$ cat src/rtl/pipe_spine.sv
// Elastic pipeline backbone of STAGES generic WIDTH-bit payload stages with per-stage stall/flush.
// Latency: an item accepted at edge t sits in the last stage after edge t+STAGES-1; 1 item/cycle unstalled.
// Backpressure: elastic mode ripples accept from out_ready through each stage (bubbles collapse); rigid mode holds the whole pipe.
module pipe_spine #(
    parameter int WIDTH    = 32,
    parameter int STAGES   = 4,
    parameter int COLLAPSE = 1
) (
    input  logic                          clk,
    input  logic                          rst_n,
    input  logic                          in_valid,
    output logic                          in_ready,
    input  logic [WIDTH-1:0]              in_data,
    output logic                          out_valid,
    input  logic                          out_ready,
    output logic [WIDTH-1:0]              out_data,
    input  logic [STAGES-1:0]             stall_req,
    input  logic [STAGES-1:0]             flush,
    output logic [STAGES-1:0]             stage_valid,
    output logic [STAGES*WIDTH-1:0]       stage_data,
    output logic [$clog2(STAGES+1)-1:0]   occupancy
);
    localparam int OCC_W = $clog2(STAGES + 1);

    logic [STAGES-1:0] vld_q;
    logic [WIDTH-1:0]  dat_q [STAGES];
    logic [STAGES-1:0] accept;
    logic [STAGES-1:0] move;
    logic [STAGES-1:0] inc_vld;
    logic [WIDTH-1:0]  inc_dat [STAGES];
    logic              adv;

    // Walk from the output back to the input so each stage sees the accept of the stage ahead.
    always_comb begin
        logic down_ok;
        logic acc_k;
        adv     = ~|stall_req & (~vld_q[STAGES-1] | out_ready);
        accept  = '0;
        move    = '0;
        down_ok = out_ready;
        acc_k   = 1'b0;
        for (int k = STAGES - 1; k >= 0; k--) begin
            if (COLLAPSE != 0) begin
                move[k] = vld_q[k] & ~stall_req[k] & down_ok;
                acc_k   = ~vld_q[k] | move[k];
            end else begin
                move[k] = adv & vld_q[k];
                acc_k   = adv;
            end
            accept[k] = acc_k;
            down_ok   = acc_k;
        end
    end

    always_comb begin
        inc_vld[0] = in_valid;
        inc_dat[0] = in_data;
        for (int k = 1; k < STAGES; k++) begin
            inc_vld[k] = move[k-1];
            inc_dat[k] = dat_q[k-1];
        end
    end

    // Flush beats stall beats load; payload only moves when a valid item arrives.
    always_ff @(posedge clk or negedge rst_n) begin
        if (!rst_n) begin
            vld_q <= '0;
            for (int k = 0; k < STAGES; k++) begin
                dat_q[k] <= '0;
            end
        end else begin
            for (int k = 0; k < STAGES; k++) begin
                if (flush[k]) begin
                    vld_q[k] <= 1'b0;
                end else if (accept[k]) begin
                    vld_q[k] <= inc_vld[k];
                end
                if (accept[k] && inc_vld[k] && !flush[k]) begin
                    dat_q[k] <= inc_dat[k];
                end
            end
        end
    end

    assign in_ready    = accept[0];
    assign out_valid   = (COLLAPSE != 0) ? (vld_q[STAGES-1] & ~stall_req[STAGES-1])
                                         : (vld_q[STAGES-1] & ~|stall_req);
    assign out_data    = dat_q[STAGES-1];
    assign stage_valid = vld_q;

    always_comb begin
        logic [OCC_W-1:0] cnt;
        cnt        = '0;
        stage_data = '0;
        for (int k = 0; k < STAGES; k++) begin
            stage_data[k*WIDTH +: WIDTH] = dat_q[k];
            cnt = cnt + OCC_W'(vld_q[k]);
        end
        occupancy = cnt;
    end
endmodule

$ cat config.mk
export PLATFORM = asap7
export DESIGN_NAME = pipe_spine
export DESIGN_NICKNAME = d
export VERILOG_FILES = /design/src/rtl/pipe_spine.sv
export SDC_FILE = /design/constraint.sdc
export NUM_CORES = 1
export LEC_CHECK = 0
export BUFFER_PORTS_ARGS = -buffer_cell BUFx4_ASAP7_75t_R
export CAP_MARGIN = 20
export CORE_MARGIN = 2.5
export CORE_UTILIZATION = 55
export CORNER = TC
export DETAILED_ROUTE_END_ITERATION = 8
export HOLD_SLACK_MARGIN = 8.0
export PLACE_DENSITY_LB_ADDON = 0.3
export REMOVE_ABC_BUFFERS = 1
export SETUP_SLACK_MARGIN = 15.0
export SLEW_MARGIN = 20
export SYNTH_ARGS = -nofsm -noshare
export SYNTH_HDL_FRONTEND = slang
export SYNTH_SLANG_ARGS = --single-unit
$ cat constraint.sdc
# times in ps, capacitances in fF
create_clock -name clk -period 445 [get_ports clk]
set_clock_uncertainty 20 [all_clocks]
set_input_delay 89 -clock clk [delete_from_list [all_inputs] [get_ports clk]]
set_output_delay 89 -clock clk [all_outputs]
set_load 0.5 [all_outputs]
==> impl_metrics.tcl, run 1 <==
set metrics [dict create \
    outcome "finished, final reports clean" \
    setup_tns_ps 0 \
    setup_ws_ps 27.6 \
    rows 52 \
    ys_types 26 \
    first_global_vias 7974 \
    num_vias 9199 \
    leakage_nw 106 \
    slew_violations 0 \
    place_congestion 0.543 \
    syn_to_final_growth_pct 25.4 \
    cp.arrival_ps 308 \
    holdCritPathClass "primary input to asynchronous set/reset pin" \
    critPathLaunchType "flop" \
    postRouteWirelength_um 2930 \
    peakVddDrop_uv 3690 \
    slew_headroom_pct 31.1 \
    seq_area_um2 50.0 \
    rsz0062_at_grt "false" \
    die_area_um2 377 \
    setup_viol 0 \
    worst_slew_pin_slew_ps 220 \
    cts.sinks 132 \
    fin_crit_sh_pct 93.8 \
    total_power_mw 1.38 \
    die_w_um 19.4 \
    grt-ovfl-total 0 \
    mostFrequentLayoutCells "BUFx4, INVx1, DFFASRHQNx1, TIEHIx1, OR3x1" \
    cts_made_buffers 17 \
    hold_viol 0 \
    routedWlPerCell_um 2.33 \
    path_class "flop to output port" \
    cts_root_buf "BUFx4" \
    portBuffers 212 \
    io_pins 213 \
    cts_buffer_depth 2 \
    grt_max_degree 98 \
    synth.avg_cell_area_um2 0.132 \
    start_util_pct 56.7 \
    maxCapViolations 0 \
    grt_first_pass_wirelength_um 4460 \
    via_per_inst 7.31 \
    insertion_delay_ps 83 \
    drt-initial-drc-count 319 \
    final_util_pct 71.1 \
    htreeDepth 4 \
    drive_gt1_share_pct 35.8 \
    final_common_cell "BUFx4" \
    core-area_um2 202 \
    synth-seq-cells 132 \
    tritoncts "built" \
    postRouteAntennaNets 0 \
    cp_max_fo 7 \
    ys_seq_area_share_pct 43.8 \
    dpl_worst_slack_ps 48.6 \
    yosysWarnings 1 \
    worstPathRequired_ps 336 \
    fillers 1048 \
    fmax_ghz 2.40 \
    dp_hpwl_um 2140 \
    worst_setup_path_end_kind "output port" \
    num_antenna_cells 0 \
    fin_crit_ps 417 \
    multi_input_area_um2 49.4 \
    syn_inst 866 \
    drtPass1Iterations 4 \
    drc_errors 0 \
    fp.dieH_um 19.4 \
    synth_area_um2 114 \
    powerDensity_mw_per_mm2 9650 \
    finalNetCount 1187 \
    track_usage_pct 9.00 \
    clkSlewWorstSetupHoldPaths_ps 15 \
]
[power breakdown]
| part | internal (mW) | switching, mW | total, mW |
|---|---|---|---|
| clock | 0.197 | 0.149 | 0.346 |
| sequential | 0.448 | 0.0611 | 0.509 |
| combinational | 0.322 | 0.207 | 0.529 |
[cells in the mapped netlist]
cell type | count | area, µm²
AOI21x1 | 8 | 0.933
INVx1 | 137 | 5.99
DFFASRHQNx1 | 132 | 50.0
AO21x1 | 36 | 3.15
AND3x1 | 32 | 2.80
OR2x2 | 37 | 3.24
OR3x1 | 70 | 6.12
AO32x1 | 32 | 3.73
INVx4 | 1 | 0.0875
XOR2x2 | 1 | 0.160
NOR2x1 | 5 | 0.437
AO211x2 | 1 | 0.233
BUFx2 | 94 | 6.85
NOR3x1 | 1 | 0.160
BUFx3 | 7 | 0.612
FAx1 | 1 | 0.204
AND2x2 | 2 | 0.175
BUFx6f | 6 | 0.875
OR4x1 | 32 | 3.27
OA21x2 | 68 | 6.94
AND4x1 | 32 | 3.27
TIEHIx1 | 1 | 0.0437
AOI211x1 | 30 | 5.25
OA211x2 | 32 | 3.73
NAND2x1 | 64 | 5.60
BUFx4f | 4 | 0.467
[cells by family after synthesis]
family / Yosys count / synth area share (%)
flip-flops: 132 / 43.8
adder cells (fa/ha/maj): 1 / 0.178
AND/OR/NAND/NOR: 275 / 21.9
buffers and inverters: 249 / 13.0
other: 1 / 0.0382
AO/OA/AOI/OAI: 207 / 21.0
XOR/XNOR: 1 / 0.140
[worst max-delay path, cell delays in order (launching register included)]
cell and delay (ps):
DFFASRHQNx1 55, BUFx3 29, OR2x2 29, AO21x2 32, AO21x1 30, AO21x1 23
BUFx4 26
[repair_timing]
| action | in CTS | in global routing |
|---|---|---|
| hold buffers | 2 | 0 |
| hold endpoints to repair | 2 | 0 |
| setup buffers | 4 | 1 |
| gates resized for setup | 1 | 1 |
| setup endpoints to repair | 3 | 1 |
| pin swaps | 1 | 3 |
[final cells by class]
type	instances	area share (%)
Clock inverter	10	0.610
Inverter	138	4.26
Clock buffer	21	2.83
Sequential cell	132	34.9
Tie cell	132	4.03
Tap cell	104	2.11
Timing Repair Buffer	237	16.8
Multi-Input combinational cell	484	34.5
[path summary, 6_finish.rpt]
path                                             from                          to  slack, ps  cells past startpoint
setup / recovery           stage_valid[2]$_DFFE_PN0P_                    in_ready         28                      6
hold / removal                                  rst_n    out_data[31]$_DFFE_PN0P_         14                      1
setup reg to reg           stage_valid[2]$_DFFE_PN0P_  stage_data[56]$_DFFE_PN0P_         82                      6
hold reg to reg               out_data[0]$_DFFE_PN0P_     out_data[0]$_DFFE_PN0P_         54                      2
max in group asynchronous                       rst_n  stage_data[56]$_DFFE_PN0P_        273                      2
min in group clk                             flush[1]  stage_valid[1]$_DFFE_PN0P_         16                      3
[routing by layer]
layer / share of wire [%] / vias up / routed length [µm] / global-route usage, %
M4: 12 / 131 / 362 / 3.56
M1: - / 3341 / - / -
M5: 5.0 / 0 / 147 / 3.21
M3: 47 / 752 / 1380 / 17.1
M2: 35 / 4975 / 1040 / 20.3
M7: 0 / - / 0 / 0
M6: 0 / 0 / 0 / 0
[state kept, by name, summed over array words and instances, names as in the netlist]
register,count
out_data,32
stage_data,96
stage_valid,4
[metrics by stage]
stage	hold WS (ps)	instance area, µm²	cells
2_1_floorplan	47.8	111	886
3_3_place_gp	54.1	138	1220
3_5_place_dp	54.5	138	1220
4_1_cts	12.9	143	1257
5_1_grt	11.4	143	1258
6_report	13.7	143	1258
(Power assumes the default switching activity.)
==> inputs of run 2 (changes only) <==
- RECOVER_POWER: default -> 25
==> run 2 against run 1 <==
  * Utilization fell by 0.087 points
  * Largest cell class unchanged
  * Register-to-register slack got worse by 3 ps
  * Count of clock-buffer cells in the layout did not move
  * Sequential share of layout area barely moved
  * Clock power barely moved
==> impl_metrics.tcl, run 2 (synthesized netlist as in run 1, its figures left out) <==
set metrics [dict create \
    drtPass1Iterations 4 \
    wirelength_m2_um 1040 \
    cts.sinks 132 \
    reg2regPathDepth 6 \
    slew_violations 0 \
    tritoncts "built" \
    start_util_pct 56.7 \
    peakVddDrop_uv 3690 \
    num_vias 9205 \
    critPathBufInv 2 \
    m3_length_um 1380 \
    setup_tns_ps 0 \
    path_cells "BUFx3 > OR2x2 > AO21x2 > AO21x1 > AO21x1 > BUFx4" \
    cts_buffer_depth 2 \
    power.internal_uw 967 \
    p_comb_share_pct 38.2 \
    timing.rr.start "stage_valid[2]$_DFFE_PN0P_" \
    grt_first_pass_wirelength_um 4460 \
    io_pins 213 \
    post_dp_cell_area_um2 138 \
    rows 52 \
    drt-initial-drc-count 323 \
    fp.dieH_um 19.4 \
    ff2ff_setup_slack_ps 80 \
    p_sw_share_pct 30.1 \
    crit_cells 6 \
    track_usage_pct 9.00 \
    fmax_ghz 2.40 \
    fin_crit_ps 417 \
    hold_viol 0 \
    dr_wl_m4_um 362 \
    power_switching_uw 417 \
    mostFrequentLayoutCells "BUFx4, INVx1, DFFASRHQNx1, TIEHIx1, OR3x1" \
    routedWlPerCell_um 2.33 \
    crit_path_top_delay_cell "DFFASRHQNx1" \
    r2r-end "stage_data[56]$_DFFE_PN0P_" \
    slowest_delay_ps 55 \
    clkSlewWorstSetupHoldPaths_ps 15 \
    critical_path.startpoint "stage_valid[2]$_DFFE_PN0P_" \
    postRouteWirelength_um 2930 \
    syn_to_final_growth_pct 25.2 \
    cp.arrival_ps 308 \
    dp_hpwl_um 2140 \
    final_common_cell "BUFx4" \
    core-area_um2 202 \
    whs_ps 15.6 \
    fin_crit_sh_pct 93.8 \
    worst_setup_path_end_kind "output port" \
    maxCapViolations 0 \
    drc_errors 0 \
    postRouteAntennaNets 0 \
    first_global_vias 7974 \
    critPathCapture "in_ready" \
    die_w_um 19.4 \
    drive_gt1_share_pct 35.8 \
    finalNetCount 1187 \
    holdCritPathClass "primary input to flop" \
    grt_max_degree 98 \
    slew_headroom_pct 9.14 \
    cp_top_family "compound AO/OA/AOI/OAI gates" \
    grt-ovfl-total 0 \
    largest_register_ffs 96 \
    insertion_delay_ps 83 \
    die_area_um2 377 \
    path_common_cell "AO21x1" \
    cts_root_buf "BUFx4" \
    path_class "flop to output port" \
    powerDensity_mw_per_mm2 9660 \
    worst_slew_pin_slew_ps 291 \
    stdcell_area_um2 143 \
    cp_max_fo 7 \
    cts_made_buffers 17 \
    via_per_inst 7.32 \
    worstPathRequired_ps 336 \
    power_frac_seq_pct 36.8 \
    htreeDepth 4 \
    critPathLaunchType "flop" \
    pwr-share-clk_pct 25.0 \
    place_congestion 0.543 \
    rsz0062_at_grt "false" \
    portBuffers 212 \
    setup_viol 0 \
    num_antenna_cells 0 \
    leakage_nw 106 \
    outcome "finished, final reports clean" \
]
-- run 2: cell count changes in the layout (fill, tap and decap cells not counted) --
cell    before  now
BUFx2        3    6
BUFx4      212  211
BUFx6f       5    3
-- run 2: worst min path at each step --
stage	startpoint	endpoint	slack (ps)	cells after the start
after CTS	flush[1]	stage_valid[1]$_DFFE_PN0P_	13	3
after global placement	out_data[27]$_DFFE_PN0P_	out_data[27]$_DFFE_PN0P_	54	2
after floorplan	rst_n	out_data[0]$_DFFE_PN0P_	48	0
final	flush[1]	stage_valid[1]$_DFFE_PN0P_	16	3
after detailed placement	stage_data[71]$_DFFE_PN0P_	stage_data[71]$_DFFE_PN0P_	55	2
after global routing	flush[1]	stage_valid[1]$_DFFE_PN0P_	11	3
-- run 2: cell type report --
class                           count  area (µm²)
Clock inverter                     10       0.875
Timing Repair Buffer              237        23.9
Tap cell                          104        3.03
Sequential cell                   132        50.0
Clock buffer                       21        4.05
Inverter                          138        6.11
Tie cell                          132        5.77
Multi-Input combinational cell    484        49.4
Fill cell                        1049        58.5
-- run 2: timing repair --
action,in CTS,in global routing
setup endpoints to repair,3,1
setup buffers,4,1
hold endpoints to repair,2,0
pin swaps,1,3
gates resized for setup,1,1
hold buffers,2,0
-- run 2: power groups by stage --
| stage | clock, mW | combinational (mW) | sequential [mW] |
|---|---|---|---|
| 3_3_place_gp | 0 | 0.528 | 0.513 |
| 6_report | 0.346 | 0.529 | 0.509 |
| 3_5_place_dp | 0 | 0.533 | 0.516 |
| 4_1_cts | 0.348 | 0.537 | 0.509 |
| 2_1_floorplan | 0 | 0.246 | 0.508 |
| 5_1_grt | 0.358 | 0.558 | 0.514 |
-- run 2: through the flow --
stage | std cells | setup slack (ps) | util (%) | power [mW]
global placement | 1220 | 56.9 | 68.4 | 1.04
finish | 1258 | 27.6 | 71.0 | 1.38
CTS | 1257 | 17.8 | 71.1 | 1.39
global route | 1258 | 16.3 | 71.0 | 1.43
floorplan | 886 | -217 | - | 0.754
detailed placement | 1220 | 48.6 | 68.4 | 1.05
-- run 2: worst reg2reg max path: stages (launching register included) --
cell	delay, ps
DFFASRHQNx1	55
BUFx3	29
OR2x2	30
AO21x2	32
BUFx6f	39
AO21x1	114
OA211x2	38
-- run 2: layer usage --
| metal | vias up | global-route usage [%] | part of all wire (%) |
|---|---|---|---|
| M3 | 756 | 17.1 | 47 |
| M5 | 0 | 3.21 | 5.0 |
| M6 | 0 | 0 | 0 |
| M4 | 131 | 3.56 | 12 |
| M2 | 4977 | 20.3 | 35 |
| M1 | 3341 | - | - |
| M7 | - | 0 | 0 |
==> inputs of run 3 (changes only) <==
- GPL_TIMING_DRIVEN: default -> 0
- SETUP_SLACK_MARGIN: 15.0 -> 2.0
==> run 3 against run 2 <==
  * Clock power about the same
  * Critical path type unchanged
  * Cell count is 2.1% higher
  * Worst setup slack worse by 17 ps
  * Die area stayed put
  * Sequential power about the same
  * Critical endpoint is now occupancy[1]
  * Count of clock-buffer cells in the layout did not move
  * Hold slack worse by 2.5 ps
  * Register-to-register slack worse by 39 ps
  * Global-route usage rose by 0.29 points
==> impl_metrics.tcl, run 3 (synthesized netlist as in run 1, its figures left out) <==
set metrics [dict create \
    outcome "finished, final reports clean" \
    fmax_ghz 2.30 \
    tritoncts "built" \
    clkSlewWorstSetupHoldPaths_ps 16 \
    p_comb_share_pct 38.5 \
    post_dp_cell_area_um2 140 \
    critPathLaunchType "flop" \
    cts_made_buffers 17 \
    worst_slew_pin_slew_ps 251 \
    final_common_cell "BUFx4" \
    final_util_pct 73.3 \
    portBuffers 212 \
    num_vias 9408 \
    die_w_um 19.4 \
    cp_max_fo 3 \
    maxCapViolations 0 \
    place_congestion 0.529 \
    setup_tns_ps 0 \
    die_area_um2 377 \
    peakVddDrop_uv 3600 \
    power_switching_uw 421 \
    power.internal_uw 973 \
    hold_viol 0 \
    grt_max_degree 133 \
    drtPass1Iterations 4 \
    htreeDepth 4 \
    cts.sinks 132 \
    powerDensity_mw_per_mm2 9420 \
    slew_violations 0 \
    dp_hpwl_um 2210 \
    io_pins 213 \
    track_usage_pct 9.29 \
    core-area_um2 202 \
    holdCritPathClass "primary input to flop" \
    fin_crit_sh_pct 97.7 \
    p_sw_share_pct 30.2 \
    worstPathRequired_ps 336 \
    postRouteAntennaNets 0 \
    postRouteWirelength_um 3040 \
    rsz0062_at_grt "true" \
    fp.dieH_um 19.4 \
    fin_crit_ps 435 \
    grt_first_pass_wirelength_um 4570 \
    drt-initial-drc-count 327 \
    syn_to_final_growth_pct 29.3 \
    insertion_delay_ps 85 \
    path_class "flop to output port" \
    cts_root_buf "BUFx4" \
    slew_headroom_pct 21.7 \
    leakage_nw 117 \
    power_frac_seq_pct 36.5 \
    largest_register_ffs 96 \
    num_antenna_cells 0 \
    first_global_vias 7956 \
    via_per_inst 7.32 \
    drive_gt1_share_pct 37.5 \
    routedWlPerCell_um 2.37 \
    stdcell_area_um2 148 \
    setup_viol 0 \
    pwr-share-clk_pct 24.9 \
    mostFrequentLayoutCells "BUFx4, INVx1, DFFASRHQNx1, TIEHIx1, OR3x1" \
    drc_errors 0 \
    rows 52 \
    start_util_pct 56.7 \
    worst_setup_path_end_kind "output port" \
    cp.arrival_ps 326 \
    cts_buffer_depth 2 \
    finalNetCount 1214 \
    grt-ovfl-total 0 \
]
run 3: changes by cell type in the layout (fill, tap and decap cells not counted), sizes merged:
cell	previous run	this run
BUF	258	285
run 3: repair_timing:
item                                    CTS  global route
hold buffers                              2             2
endpoints found under the setup margin   68             3
endpoints found under the hold margin     2            25
resized for setup                         6             0
setup buffers                             8            10
pin swaps                                 4             1
run 3: critical path: stages (launching register included):
cell and delay [ps]:
DFFASRHQNx1 71, INVx4 13, FAx1 48, BUFx3 25, OR3x1 29, INVx1 14
NOR2x1 13, BUFx4 27
run 3: final cells by class:
type                            instances  area [µm²]
Tie cell                              132        5.77
Fill cell                            1040        53.8
Clock buffer                           21        4.05
Inverter                              138        6.15
Multi-Input combinational cell        484        49.6
Tap cell                              104        3.03
Clock inverter                         10       0.875
Timing Repair Buffer                  264        28.4
Sequential cell                       132        50.0
run 3: power groups by stage:
stage	Combinational (mW)	Clock (mW)	Sequential [mW]
floorplan	0.246	0	0.508
global route	0.567	0.361	0.515
detailed placement	0.537	0	0.517
global placement	0.527	0	0.514
finish	0.537	0.347	0.509
CTS	0.541	0.349	0.509
run 3: through the flow:
stage          cells  hold WS, ps  worst slack (ps)  total power [mW]
2_1_floorplan    886         47.8              -217             0.754
3_3_place_gp    1202         54.2              -409              1.04
3_5_place_dp    1226         54.8             -39.3              1.05
4_1_cts         1267         9.87              1.42              1.40
5_1_grt         1285         8.17             -1.66              1.44
6_report        1285         13.1              10.2              1.39
run 3: worst paths after layout:
path / cells after the start / start / slack (ps) / to
worst min register to register: 2 / out_data[29]$_DFFE_PN0P_ / 54 / out_data[29]$_DFFE_PN0P_
max in group asynchronous: 3 / rst_n / 274 / stage_data[58]$_DFFE_PN0P_
worst min-delay path: 3 / flush[1] / 13 / stage_valid[1]$_DFFE_PN0P_
min in group asynchronous: 3 / rst_n / 38 / out_data[31]$_DFFE_PN0P_
worst max register to register: 4 / stage_valid[2]$_DFFE_PN0P_ / 41 / out_data[7]$_DFFE_PN0P_
worst max-delay path: 7 / stage_valid[1]$_DFFE_PN0P_ / 10 / occupancy[1]
run 3: per-layer routing:
layer  routed length [µm]  track usage [%]  part of all wire [%]  vias up
M1                      -                -                     -     3396
M2                   1050             21.0                    34     5077
M3                   1450             17.4                    48      787
M4                    386             3.95                    13      148
M5                    154             3.27                   5.1        0
M6                      0                0                     0        0
M7                      0                0                     0        -
